File: config.mk
export PLATFORM = asap7
export DESIGN_NAME = expr_arbiter
export DESIGN_NICKNAME = d
export VERILOG_FILES = /design/src/rtl/expr_arbiter.sv
export SDC_FILE = /design/constraint.sdc
export NUM_CORES = 1
export LEC_CHECK = 0
export BUFFER_PORTS_ARGS = -buffer_cell BUFx2_ASAP7_75t_R
export CORE_ASPECT_RATIO = 0.75
export CORE_MARGIN = 3
export CORE_UTILIZATION = 30
export CORNER = TC
export CTS_CLUSTER_DIAMETER = 10
export DETAILED_ROUTE_END_ITERATION = 10
export PLACE_DENSITY_LB_ADDON = 0.25
export SLEW_MARGIN = 10
export SYNTH_ARGS = -nofsm -noshare
export SYNTH_HDL_FRONTEND = slang
export SYNTH_SLANG_ARGS = --single-unit
File: constraint.sdc
# times in ps, capacitances in fF
create_clock -name clk -period 286 [get_ports clk]
set_input_delay 42.9 -clock clk [delete_from_list [all_inputs] [get_ports clk]]
set_output_delay 42.9 -clock clk [all_outputs]
set_load 10 [all_outputs]
File: src/rtl/expr_arbiter.sv
// expr_arbiter: round-robin sharing of one single-digit expression checker among N_REQ streams.
// Optional COLLECT idle abort is compiled in when EXPR_ARB_TIMEOUT_EN is defined.
module expr_arbiter #(
   parameter int         N_REQ   = 2,
   parameter int         ID_W    = 1,
   parameter int         MAX_LEN = 16,
   parameter logic [7:0] TERM    = 8'h3D,
   parameter int         TIMEOUT = 32
) (
   input  logic               clk,
   input  logic               clr,
   input  logic [N_REQ-1:0]   req,
   input  logic [N_REQ-1:0]   req_valid,
   input  logic [8*N_REQ-1:0] req_data,
   output logic [N_REQ-1:0]   req_ready,
   output logic [N_REQ-1:0]   gnt,
   output logic               chk_clr,
   output logic [7:0]         chk_in,
   input  logic               chk_out,
   output logic               done,
   output logic               result,
   output logic               err,
   output logic [ID_W-1:0]    resp_id
);
   localparam int LEN_W = $clog2(MAX_LEN + 1);
   localparam int AW    = (MAX_LEN > 1) ? $clog2(MAX_LEN) : 1;

   generate
      if (ID_W < $clog2(N_REQ) || MAX_LEN < 1 || TIMEOUT < 1) begin : g_bad_cfg
         $error("expr_arbiter: inconsistent parameters");
      end
   endgenerate

   // states: IDLE arbitrate | COLLECT buffer line | CLEAR clear checker | PLAY replay | RESULT sample verdict
   typedef enum logic [2:0] {S_IDLE, S_COLLECT, S_CLEAR, S_PLAY, S_RESULT} state_t;

   state_t           state_q, state_d;
   logic [ID_W-1:0]  rr_q, rr_d, gid_q, gid_d, pick;
   logic             found;
   logic [LEN_W-1:0] len_q, len_d, idx_q, idx_d;
   logic             ovf_q, ovf_d, skip_q, skip_d, wr_en;
   logic [7:0]       buf_q [MAX_LEN];
   logic [7:0]       char_in;
   logic [N_REQ-1:0] gnt_q, gnt_d, ready_q, ready_d;
   logic             chk_clr_q, chk_clr_d, done_q, done_d;
   logic             result_q, result_d, err_q, err_d;
   logic [7:0]       chk_in_q, chk_in_d;
   logic [ID_W-1:0]  resp_id_q, resp_id_d;

`ifdef EXPR_ARB_TIMEOUT_EN
   localparam int               TMR_W    = (TIMEOUT > 1) ? $clog2(TIMEOUT) : 1;
   localparam logic [TMR_W-1:0] TMR_LOAD = TMR_W'(TIMEOUT - 1);
   logic [TMR_W-1:0] tmr_q, tmr_d;

   always_ff @(posedge clk or posedge clr) begin
      if (clr) tmr_q <= '0;
      else     tmr_q <= tmr_d;
   end
`endif

   assign char_in = req_data[8*int'(gid_q) +: 8];

   always_comb begin
      found = 1'b0;
      pick  = rr_q;
      for (int o = 0; o < N_REQ; o++) begin
         if (!found && req[(int'(rr_q) + o) % N_REQ]) begin
            found = 1'b1;
            pick  = ID_W'((int'(rr_q) + o) % N_REQ);
         end
      end
   end

   always_comb begin
      state_d   = state_q;
      rr_d      = rr_q;
      gid_d     = gid_q;
      len_d     = len_q;
      idx_d     = idx_q;
      ovf_d     = ovf_q;
      skip_d    = skip_q;
      wr_en     = 1'b0;
      chk_clr_d = 1'b0;
      chk_in_d  = 8'h00;
      done_d    = 1'b0;
      result_d  = 1'b0;
      err_d     = 1'b0;
      resp_id_d = '0;
`ifdef EXPR_ARB_TIMEOUT_EN
      tmr_d     = tmr_q;
`endif
      case (state_q)
         S_IDLE: begin
            if (found) begin
               state_d = S_COLLECT;
               gid_d   = pick;
               len_d   = '0;
               ovf_d   = 1'b0;
               skip_d  = 1'b0;
`ifdef EXPR_ARB_TIMEOUT_EN
               tmr_d   = TMR_LOAD;
`endif
            end
         end
         S_COLLECT: begin
            if (req_valid[gid_q]) begin
`ifdef EXPR_ARB_TIMEOUT_EN
               tmr_d = TMR_LOAD;
`endif
               if (char_in == TERM) begin
                  // empty or overflowed lines bypass the checker entirely
                  if (len_q != '0 && !ovf_q) begin
                     state_d   = S_CLEAR;
                     chk_clr_d = 1'b1;
                  end else begin
                     state_d = S_RESULT;
                     skip_d  = 1'b1;
                  end
               end else if (len_q == LEN_W'(MAX_LEN)) begin
                  ovf_d = 1'b1;
               end else begin
                  wr_en = 1'b1;
                  len_d = len_q + LEN_W'(1);
               end
            end
`ifdef EXPR_ARB_TIMEOUT_EN
            else if (tmr_q == '0) begin
               state_d = S_RESULT;
               skip_d  = 1'b1;
               ovf_d   = 1'b1;
            end else begin
               tmr_d = tmr_q - TMR_W'(1);
            end
`endif
         end
         S_CLEAR: begin
            state_d  = S_PLAY;
            chk_in_d = buf_q[0];
            idx_d    = LEN_W'(1);
         end
         S_PLAY: begin
            if (idx_q == len_q) begin
               state_d = S_RESULT;
            end else begin
               chk_in_d = buf_q[idx_q[AW-1:0]];
               idx_d    = idx_q + LEN_W'(1);
            end
         end
         S_RESULT: begin
            state_d   = S_IDLE;
            done_d    = 1'b1;
            result_d  = chk_out & ~skip_q;
            err_d     = ovf_q;
            resp_id_d = gid_q;
            rr_d      = ID_W'((int'(gid_q) + 1) % N_REQ);
         end
         default: state_d = S_IDLE;
      endcase
      gnt_d   = (state_d != S_IDLE)    ? (N_REQ'(1) << gid_d) : '0;
      ready_d = (state_d == S_COLLECT) ? (N_REQ'(1) << gid_d) : '0;
   end

   always_ff @(posedge clk or posedge clr) begin
      if (clr) begin
         state_q   <= S_IDLE;
         rr_q      <= '0;
         gid_q     <= '0;
         len_q     <= '0;
         idx_q     <= '0;
         ovf_q     <= 1'b0;
         skip_q    <= 1'b0;
         gnt_q     <= '0;
         ready_q   <= '0;
         chk_clr_q <= 1'b0;
         chk_in_q  <= 8'h00;
         done_q    <= 1'b0;
         result_q  <= 1'b0;
         err_q     <= 1'b0;
         resp_id_q <= '0;
      end else begin
         state_q   <= state_d;
         rr_q      <= rr_d;
         gid_q     <= gid_d;
         len_q     <= len_d;
         idx_q     <= idx_d;
         ovf_q     <= ovf_d;
         skip_q    <= skip_d;
         gnt_q     <= gnt_d;
         ready_q   <= ready_d;
         chk_clr_q <= chk_clr_d;
         chk_in_q  <= chk_in_d;
         done_q    <= done_d;
         result_q  <= result_d;
         err_q     <= err_d;
         resp_id_q <= resp_id_d;
      end
   end

   always_ff @(posedge clk) begin
      if (wr_en) buf_q[len_q[AW-1:0]] <= char_in;
   end

   assign gnt       = gnt_q;
   assign req_ready = ready_q;
   assign chk_clr   = chk_clr_q;
   assign chk_in    = chk_in_q;
   assign done      = done_q;
   assign result    = result_q;
   assign err       = err_q;
   assign resp_id   = resp_id_q;
endmodule

======== Word level (Yosys, flattened, before mapping) ========
Memories as Yosys holds them, arrays and structs flattened.
Index checks and enable logic that the tools add are counted.
word-level totals
  register bits after elaboration ......... 34
  RAM bits ................................ 128
  input bits .............................. 23
  output and inout port bits .............. 17
  word-level logic and storage cells ...... 109
  memories kept ........................... 1
cells by class
  add/subtract/negate cells ............... 4
  $lt $le $gt $ge ......................... 3
  equality and inequality tests ........... 16
  shift-type cells ........................ 2
  multiplexer cells ....................... 52
  bitwise gates (word level) .............. 3
  reduce and logical (&&, ||, !) cells .... 13
memory list
  memory  depth  bits a word  rd ports  clocked after memory_dff  wr ports  line  source
  buf_q   16     8            2         0                         1         42    logic [7:0] buf_q [MAX_LEN];
operator list
  kind                                                                           count
  1-bit two-way mux                                                              33
  5-bit two-way mux                                                              5
  5-bit case mux with 2 select lines                                             2
  2-bit inequality test (second input constant)                                  8
  8-bit case mux with 2 select lines                                             1
  16-bit by 5-bit variable part select with 8-bit output                         1
  3-bit two-way mux                                                              5
  5-bit AND reduction                                                            3
  3-bit case mux with 4 select lines                                             1
  5-bit by 1-bit adder with 5-bit output (second input constant)                 2
  8-bit by 6-bit equality test with 1-bit output (second input constant)         1
  8-bit two-way mux                                                              1
  3-bit by 1-bit equality test with 1-bit output (second input constant)         2
  3-bit by 2-bit equality test with 1-bit output (second input constant)         2
  5-bit equality test                                                            1
  5-bit equality test (second input constant)                                    1
  5-bit nonzero test                                                             1
  1-bit by 2-bit less-than comparator with 1-bit output (second input constant)  2
  2-bit two-way mux                                                              2
  1-bit case mux with 2 select lines                                             2
  2-bit nonzero test                                                             2
  3-bit equality test (second input constant)                                    1
  3-bit zero test                                                                1
  2-bit by 3-bit less-than comparator with 1-bit output (second input constant)  1
  9 further kinds                                                                12

======== Longest topological paths before layout ========
Gate-level depths: netlist of the first run.
  word-level depth ........................ 11
  mapped depth ............................ 9
  mapped depth without buffers ............ 6

======== Worst setup path after synthesis of the first run ========
No wires, ideal clock.
  path type ............................... reg-to-reg
  start point ............................. register gid_q
  end point ............................... memory buf_q[2][5]
  library setup time ...................... 18.0 ps
  data arrival time ....................... 302.5 ps
  required time ........................... 268.0 ps
  setup slack ............................. -34.5 ps
  cell stages (with the launch flop) ...... 10
  path buffers ............................ 3
  period minus slack after synthesis ...... 320.5 ps
  cells stage by stage .................... DFFASRHQNx1 INVx2 AO21x2 NAND2x2 BUFx3 OR4x1 BUFx3 BUFx3 NAND2x1 OA21x2
on the way
  cells in the longest elaborated chain, start to end .. 7
  elaborated cells between the ends (all ways) .. 9
  classes of those cells .................. eq/ne: 1; shift: 1; mux: 7
RTL lines
  element                                                 line  source
  from (decl)                                             38    logic [ID_W-1:0] rr_q, rr_d, gid_q, gid_d, pick;
  from (signal assigned)                                  183   gid_q <= gid_d;
  16-bit by 5-bit variable part select with 8-bit output  61    assign char_in = req_data[8*int'(gid_q) +: 8];
  8-bit by 6-bit equality test with 1-bit output          110   if (char_in == TERM) begin
  1-bit two-way mux                                       110
  1-bit two-way mux                                       106   if (req_valid[gid_q]) begin
  1-bit two-way mux                                       92    case (state_q)
  1-bit two-way mux                                       200   if (wr_en) buf_q[len_q[AW-1:0]] <= char_in;
  1-bit two-way mux (not written as such)                 200
  to (decl)                                               42
Several ways; a longest one is shown, not always the timed one. The select of a mux whose other input is x is not followed.

======== Worst setup path in the final report of the first run ========
  start point ............................. register gid_q
  end point ............................... memory buf_q[13][4]
Same word-level chain as after synthesis.

==> results of run 1 <==
synth_stat cells (13+ instances only):
cell,number
AND2x2,18
AND3x1,13
BUFx3,15
BUFx6f,13
AO21x1,33
OA21x2,141
INVx1,102
BUFx2,42
NAND2x1,186
OR4x1,14
OR3x1,39
DFFASRHQNx1,34
DFFHQNx1,128
OA211x2,64
state kept, by name (all words and copies together), names as in the netlist:
register,cells
gnt,2
req_ready,2
ovf_q,1
buf_q,128
state_q,3
gid_q,1
resp_id,1
skip_q,1
idx_q,5
chk_in,8
result,1
len_q,5
rr_q,1
chk_clr,1
done,1
err,1
worst max-delay path, delay by kind of cell, from the launching register on:
kind / cells / cell delay [ps]
AOI/OAI and AO/OA: 2 / 34
buffers and inverters: 3 / 83
DFF: 1 / 59
and+or+nand+nor: 4 / 109
stage by stage:
| step | power, µW | area (µm²) | TNS [ps] | hold slack [ps] |
|---|---|---|---|---|
| finish | 4230 | 145 | -2009 | 2.39 |
| detailed placement | 3150 | 130 | -1639 | 57.3 |
| global route | 4360 | 145 | -3037 | 0.803 |
| floorplan | 2860 | 124 | -2595 | 45.2 |
| CTS | 4160 | 143 | -1008 | 1.10 |
| global placement | 3160 | 130 | -1465 | 57.9 |
kinds of logic (layout without fill, tap and decap cells):
family                    Yosys count  in the layout  synth area share (%)
other                               1             34                0.0368
xor gates and xnor gates            3              3                 0.405
DFF                               162            162                  42.2
AOI/OAI and AO/OA                 263            263                  23.4
buffers and inverters             179            301                  9.91
and+or+nand+nor                   312            315                  24.0
metal layers:
layer / wire length, µm / global-route usage [%] / vias up
M7: 0 / 0 / -
M5: 49 / 0.919 / 0
M4: 256 / 2.03 / 41
M3: 1230 / 8.82 / 417
M2: 1490 / 14.4 / 5009
M1: - / - / 3324
M6: 0 / 0 / 0
power by group:
part	switching, µW	internal (µW)	leakage, µW
Sequential	199	1120	0.0336
Combinational	966	1130	0.0939
Clock	294	516	0.0113
Total	1460	2770	0.139
final timing paths:
kind / end / cells past startpoint / slack, ps
max: buf_q[13][4]$_DFFE_PP_ / 9 / -24
max reg2reg: buf_q[13][4]$_DFFE_PP_ / 9 / -24
min: len_q[3]$_DFFE_PP0P_ / 3 / 2
max in group asynchronous: idx_q[1]$_DFFE_PP0P_ / 3 / 247
min reg2reg: skip_q$_DFFE_PP0P_ / 1 / 57
min in group clk: gid_q$_DFF_PP0_ / 2 / 3
area by class of cell:
| cell class | count | area (µm²) |
|---|---|---|
| fillers | 1848 | 239 |
| multi-input cells | 581 | 59.5 |
| flip-flops and latches | 162 | 50.2 |
| repair buffers | 167 | 18.4 |
| clock buffers | 25 | 6.88 |
| inverters | 103 | 4.61 |
| well taps | 124 | 3.62 |
| tie cells | 34 | 1.49 |
| clock inverters | 6 | 0.481 |
timing repair:
action,CTS,global route
pin swaps,15,32
hold buffers,2,0
endpoints found under the setup margin,144,148
resized for setup,49,33
hold endpoints to repair,1,0
setup buffers,13,2
gates cloned,18,4
==> results.tsv, run 1 <==
metric	value	unit
status	finished, violations left	
violations	setup timing	
core-area	384	µm²
core.rowCount	62	
power_leakage	0.139	µW
synth_seq_cells	162	
antenna_left	0	
fin_ws	-23.8	ps
overflow	0	
cts.htree.levels	4	
finalCriticalPeriod	310	ps
nNetsFinal	1089	
area_growth	22.1	%
hold_class	primary input to asynchronous set/reset pin	
routed_wl	3.03	mm
synth-warning-count	1	
critPathSlowestCell	DFFASRHQNx1	
syn_avg_cell_area	0.129	µm²
die-width	29.0	µm
grt_pass1_wl	4.42	mm
crit_type	flop to flop	
yosys-top-cells-area	DFFHQNx1 (31%), NAND2x1 (14%), OA21x2 (12%)	
place_congestion	0.557	
cts_buffer_depth	2	
power_density	29100	nW/µm²
cts_sinks	162	
cp_cell_sequence	BUFx6f > NAND2x1 > OR4x2 > AOI22x1 > BUFx6f > OR5x1 > BUFx6f > NAND2x1 > OA21x2	
viasPerCell	7.31	
final_common_cell	NAND2x1	
finalHoldViolations	0	
grt_pass1_vias	7417	
root_buffer	BUFx8	
dieArea	674	µm²
rr_startpoint	gid_q$_DFF_PP0_	
preCtsSetupSlack	-21.9	ps
synth_area_leader_cell	DFFHQNx1	
clock_skew	7.96	ps
slew_headroom	60.8	%
wire_per_inst	2.52	µm
grt.total_usage	5.35	%
crit_required	350	ps
cp_max_fo	20	
instances_no_fill	1202	
cts_tree	built	
ys_seq_area_share	42.2	%
via_count	8791	
io_pins	40	
final_cell_mix	NAND2x1 (154), OA21x2 (141), DFFHQNx1 (128)	
period_share	108	%
rsz0062_at_grt	yes	
max_freq	3230	MHz
tightest_slew	125	ps
final_util	37.8	%
clkTransAtPathRegs	12	ps
n_antenna_cell	0	
synthCells	920	
initial_core_util	31.0	%
drtIter0Drc	233	
drive_gt1_share	45.1	%
worst_ep_arrival_time	374	ps
synthArstFlopShare	21.0	%
maxCapViolCount	0	
syn_area	119	µm²
end_kind	flop	
setup_violations	144	
hpwlAfterDp	1.97	mm
drc	0	
clk_latency	82	ps
grt_max_degree	35	
ir_worst_vdd	8500	µV
dr.pass1.iters	3	
synth_cell_types	39	
critical_path.startpoint	gid_q$_DFF_PP0_	
critPathMaxStageDelay	59	ps
cpMostUsedCell	BUFx6f	
die_h	23.2	µm
cts_buffers	17	
io_buffer_count	39	
dp_cells	1132	
synthFlopType	DFFHQNx1	
slew_viol_final	0	
synth_top_area_share	31.4	%
startpoint_type	flop	
No activity file was read; power rests on OpenSTA's default activity.
==> run 2: changes to the inputs <==
Settings changed: BUFFER_PORTS_ARGS -buffer_cell BUFx2_ASAP7_75t_R to default, DONT_BUFFER_PORTS from default to 1, MAX_ROUTING_LAYER from default to M5, SKIP_LAST_GASP from default to 1.
==> results.tsv, run 2 (synthesis results as in run 1) <==
metric	value	unit	change
status	finished, violations left		unchanged
violations	setup timing		unchanged
dp_cells	1089		was 1132
place_congestion	0.611		was 0.557
cts_buffers	17		unchanged
core.rowCount	62		unchanged
hold_class	primary input to flop		was primary input to asynchronous set/reset pin
instances_no_fill	1150		was 1202
whs_path_depth	3		
worst_ep_arrival_time	378	ps	was 374 ps
io_buffer_count	0		was 39
core-area	384	µm²	unchanged
crit_type	flop to flop		unchanged
clk_latency	87	ps	was 82 ps
via_count	8278		was 8791
fin_area	141	µm²	was 145 µm²
clkTransAtPathRegs	13	ps	was 12 ps
rsz0062_at_grt	yes		unchanged
drive_gt1_share	42.3	%	was 45.1%
area_growth	18.4	%	was 22.1%
setup_violations	146		was 144
largest_register_ffs	128		unchanged
initial_core_util	31.0	%	unchanged
ir_worst_vdd	7940	µV	was 8500 µV
root_buffer	BUFx8		unchanged
finalCriticalPeriod	308	ps	was 310 ps
cpMostUsedCell	BUFx6f		unchanged
final_common_cell	NAND2x1		unchanged
cts_buffer_depth	2		unchanged
viasPerCell	7.20		was 7.31
routed_wl	2.88	mm	was 3.03 mm
startpoint_type	flop		unchanged
antenna_left	0		unchanged
maxCapViolCount	0		unchanged
rr_startpoint	gid_q$_DFF_PP0_		unchanged
drtIter0Drc	188		was 233
die-width	29.0	µm	unchanged
hpwlAfterDp	1.97	mm	about the same
die_h	23.2	µm	unchanged
overflow	0		unchanged
cp_max_fo	16		was 20
cp_cell_sequence	BUFx6f > AND2x2 > AOI21x1 > OR4x2 > OR4x1 > BUFx6f > NAND2x2 > OA21x2		was BUFx6f > NAND2x1 > OR4x2 > AOI22x1 > BUFx6f > OR5x1 > BUFx6f > NAND2x1 > OA21x2
fin_tns_setup	-1854	ps	was -2009 ps
cts.htree.levels	4		unchanged
max_freq	3250	MHz	was 3230 MHz
fin_ws	-22.1	ps	was -23.8 ps
nNetsFinal	1037		was 1089
critPathMaxStageDelay	58	ps	was 59 ps
critPathSlowestCell	DFFASRHQNx1		unchanged
period_share	108	%	about the same
finalHoldViolations	0		unchanged
final_cell_mix	NAND2x1 (152), OA21x2 (141), DFFHQNx1 (128)		was NAND2x1 (154), OA21x2 (141), DFFHQNx1 (128)
power_density	29600	nW/µm²	was 29100 nW/µm²
cts_tree	built		unchanged
cts_sinks	162		unchanged
dr.pass1.iters	6		was 3
grt_max_degree	33		was 35
clock_skew	15.3	ps	was 7.96 ps
grt_pass1_vias	7172		was 7417
nFillCells	1765		was 1848
power_leakage	0.132	µW	was 0.139 µW
slew_headroom	58.6	%	was 60.8%
io_pins	40		unchanged
drc	0		unchanged
critical_path.startpoint	gid_q$_DFF_PP0_		unchanged
grt.total_usage	6.59	%	was 5.35%
hp-start	req[0]		
grt_pass1_wl	4.19	mm	was 4.42 mm
tightest_slew	132	ps	was 125 ps
slew_viol_final	0		unchanged
end_kind	flop		unchanged
n_antenna_cell	0		unchanged
ff2ff_path_depth	8		was 9
wire_per_inst	2.50	µm	was 2.52 µm
dieArea	674	µm²	unchanged
dpl_cell_area	127	µm²	was 130 µm²
crit_required	356	ps	was 350 ps
==> run 2: cell types whose count changed in the layout (fill, tap and decap cells not counted), sizes merged <==
cell,delta
NOR2,-1
NAND2,-1
OR2,-1
BUF,-47
INV,-2
==> run 2: path summary, 6_finish.rpt <==
kind | end | slack (ps)
min reg2reg | skip_q$_DFFE_PP0P_ | 58
min in group asynchronous | chk_in[6]$_DFF_PP0_ | 13
max reg2reg | buf_q[7][7]$_DFFE_PP_ | -22
max in group asynchronous | idx_q[2]$_DFFE_PP0P_ | 189
min | gid_q$_DFF_PP0_ | 6
max | buf_q[7][7]$_DFFE_PP_ | -22
==> run 2: critical path: cells and delay by family, from the launching register on <==
kind	cells	cell delay, ps
AND/OR/NAND/NOR	4	138
flip-flops	1	58
buffers and inverters	2	51
AO/OA/AOI/OAI	2	34
==> run 2: timing repair <==
item | CTS | global route
cloned | 5 | 3
setup buffers | 13 | 1
hold buffers | 9 | 0
hold endpoints to repair | 21 | 0
endpoints found under the setup margin | 149 | 150
pin swaps | 12 | 23
resized for setup | 21 | 31
==> run 2: routing by layer <==
layer	global-route usage (%)	wire length, µm	up-vias
M1	-	-	3217
M5	0.712	27	0
M2	13.2	1370	4683
M3	8.81	1250	336
M4	2.00	230	42
M7	-	0	-
M6	-	0	0
==> run 2: area by class of cell <==
| cell class | count | area [µm²] | area share [%] |
|---|---|---|---|
| Inverter | 103 | 4.58 | 3.25 |
| Tap cell | 124 | 3.62 | 2.57 |
| Clock buffer | 27 | 7.76 | 5.51 |
| Timing Repair Buffer | 118 | 13.7 | 9.75 |
| Tie cell | 34 | 1.49 | 1.06 |
| Multi-Input combinational cell | 578 | 59.2 | 42.0 |
| Clock inverter | 4 | 0.292 | 0.207 |
| Sequential cell | 162 | 50.2 | 35.7 |
==> run 2: where the power goes <==
group	leakage [µW]	internal, µW	switching (µW)
Combinational	0.0862	1060	932
Clock	0.0124	580	291
Sequential	0.0336	1120	197
==> run 2: through the flow <==
stage	utilization, %	power, µW	hold WS [ps]	setup slack, ps
2_1_floorplan	-	2860	45.2	-33.0
3_5_place_dp	33.2	3140	45.7	-33.0
6_report	36.7	4170	5.58	-22.1
4_1_cts	36.1	4120	2.40	-18.3
3_3_place_gp	33.2	3140	45.7	-32.2
5_1_grt	36.7	4300	3.63	-31.7
==> run 3: changes to the inputs <==
==> constraint.sdc (replaced) <==
# times in ps, capacitances in fF
create_clock -name clk -period 290 [get_ports clk]
set_input_delay 29 -clock clk [delete_from_list [all_inputs] [get_ports clk]]
set_output_delay 29 -clock clk [all_outputs]
set_load 10 [all_outputs]
==> results.tsv, run 3 (synthesis results as in run 1) <==
metric	value	unit	change
root_buffer	BUFx8		unchanged
cp_max_fo	17		was 16
power_leakage	0.131	µW	was 0.132 µW
io_buffer_count	0		unchanged
via_count	8501		was 8278
dieArea	674	µm²	unchanged
tightest_slew	116	ps	was 132 ps
wire_per_inst	2.64	µm	was 2.50 µm
area_growth	17.2	%	was 18.4%
crit_type	flop to flop		unchanged
power_density	28800	nW/µm²	was 29600 nW/µm²
grt_pass1_vias	7173		was 7172
largest_register_ffs	128		unchanged
setup_violations	133		was 146
clock_skew	7.10	ps	was 15.3 ps
grt_pass1_wl	4.24	mm	was 4.19 mm
cts_buffer_depth	2		unchanged
status	finished, violations left		unchanged
ir_worst_vdd	8400	µV	was 7940 µV
final_common_cell	NAND2x1		unchanged
end_kind	flop		unchanged
max_freq	3290	MHz	was 3250 MHz
cts_tree	built		unchanged
hpwlAfterDp	1.99	mm	was 1.97 mm
nFillCells	1764		was 1765
period_share	105	%	was 108%
n_antenna_cell	0		unchanged
overflow	0		unchanged
grt_max_degree	35		was 33
finalHoldViolations	0		unchanged
drc	0		unchanged
clk_latency	81	ps	was 87 ps
rsz0062_at_grt	yes		unchanged
rr_startpoint	gid_q$_DFF_PP0_		unchanged
slew_viol_final	0		unchanged
final_cell_mix	NAND2x1 (164), OA21x2 (141), DFFHQNx1 (128)		was NAND2x1 (152), OA21x2 (141), DFFHQNx1 (128)
place_congestion	0.605		was 0.611
multi_input_area	58.6	µm²	was 59.2 µm²
die-width	29.0	µm	unchanged
crit_required	361	ps	was 356 ps
cts_sinks	162		unchanged
slew_headroom	63.6	%	was 58.6%
initial_core_util	31.0	%	unchanged
die_h	23.2	µm	unchanged
fin_area	139	µm²	was 141 µm²
fin_ws	-14.4	ps	was -22.1 ps
clkTransAtPathRegs	12	ps	was 13 ps
routed_wl	3.02	mm	was 2.88 mm
reg2reg_to	buf_q[3][1]$_DFFE_PP_		was buf_q[7][7]$_DFFE_PP_
viasPerCell	7.42		was 7.20
cts_buffers	17		unchanged
drive_gt1_share	41.0	%	was 42.3%
core.rowCount	62		unchanged
worst_ep_arrival_time	375	ps	was 378 ps
core-area	384	µm²	unchanged
grt.total_usage	6.70	%	was 6.59%
maxCapViolCount	0		unchanged
startpoint_type	flop		unchanged
finalCriticalPeriod	304	ps	was 308 ps
dr.pass1.iters	4		was 6
ff2ff_path_depth	8		unchanged
io_pins	40		unchanged
nNetsFinal	1033		was 1037
seqCellArea	50.2	µm²	unchanged
cts.htree.levels	4		unchanged
drtIter0Drc	155		was 188
antenna_left	0		unchanged
reg2reg_slack	-14	ps	was -22 ps
hold_class	primary input to asynchronous set/reset pin		was primary input to flop
violations	setup timing		unchanged
fin_tns_setup	-1042	ps	was -1854 ps
dpl_cell_area	126	µm²	was 127 µm²
## run 3: timing repair
action / in CTS / in global routing
setup buffers: 7 / 6
hold buffers: 12 / 0
gates cloned: 4 / 8
resized for setup: 26 / 29
setup endpoints to repair: 110 / 149
pin swaps: 9 / 20
endpoints found under the hold margin: 51 / 0
## run 3: report_power, final
group	leakage [µW]	total (µW)	switching [µW]	internal [µW]
Sequential	0.0336	1290	191	1100
Clock	0.0102	743	278	466
Combinational	0.0869	1980	929	1050
## run 3: layout make-up
| cell class | count | share of cell area, % |
|---|---|---|
| Clock inverter | 3 | 0.157 |
| Sequential cell | 162 | 36.0 |
| Clock buffer | 28 | 4.73 |
| Tap cell | 124 | 2.59 |
| Timing Repair Buffer | 114 | 10.1 |
| Inverter | 103 | 3.29 |
| Multi-Input combinational cell | 578 | 42.0 |
| Tie cell | 34 | 1.07 |
## run 3: metrics by stage
stage | hold slack [ps] | power [µW] | util (%) | setup slack [ps] | instances
4_1_cts | 0.328 | 3940 | 35.6 | -12.8 | 1133
5_1_grt | 2.07 | 4140 | 36.3 | -24.0 | 1146
2_1_floorplan | 31.3 | 2820 | - | -29.0 | 953
3_3_place_gp | 31.7 | 3080 | 32.9 | -14.9 | 1079
3_5_place_dp | 32.4 | 3070 | 32.9 | -16.4 | 1079
6_report | 4.43 | 4020 | 36.3 | -14.4 | 1146
## run 3: routing by layer
layer | track usage, % | routed length (µm) | part of all wire (%)
M2 | 13.5 | 1440 | 48
M3 | 8.92 | 1290 | 43
M4 | 1.75 | 249 | 8.2
M5 | 0.996 | 44 | 1.5
M6 | - | 0 | 0
M7 | - | 0 | 0
## run 3: how the worst max path moves through the flow
stage | to | slack [ps] | cells past startpoint | from
after global routing | buf_q[7][7]$_DFFE_PP_ | -24 | 9 | gid_q$_DFF_PP0_
after floorplan | len_q[1]$_DFFE_PP0P_ | -29 | 8 | gid_q$_DFF_PP0_
after detailed placement | buf_q[4][1]$_DFFE_PP_ | -16 | 8 | gid_q$_DFF_PP0_
after CTS | buf_q[4][7]$_DFFE_PP_ | -13 | 8 | gid_q$_DFF_PP0_
final | buf_q[3][1]$_DFFE_PP_ | -14 | 8 | gid_q$_DFF_PP0_
after global placement | buf_q[1][3]$_DFFE_PP_ | -15 | 8 | gid_q$_DFF_PP0_
## run 3: worst max-delay path: stages, from the launching register on
cell and delay, ps:
DFFASRHQNx1 59, BUFx6f 25, NAND2x1 16, OR4x2 22, AOI22x1 11, BUFx6f 25
OR2x6 35, OR4x2 63, OA21x2 33
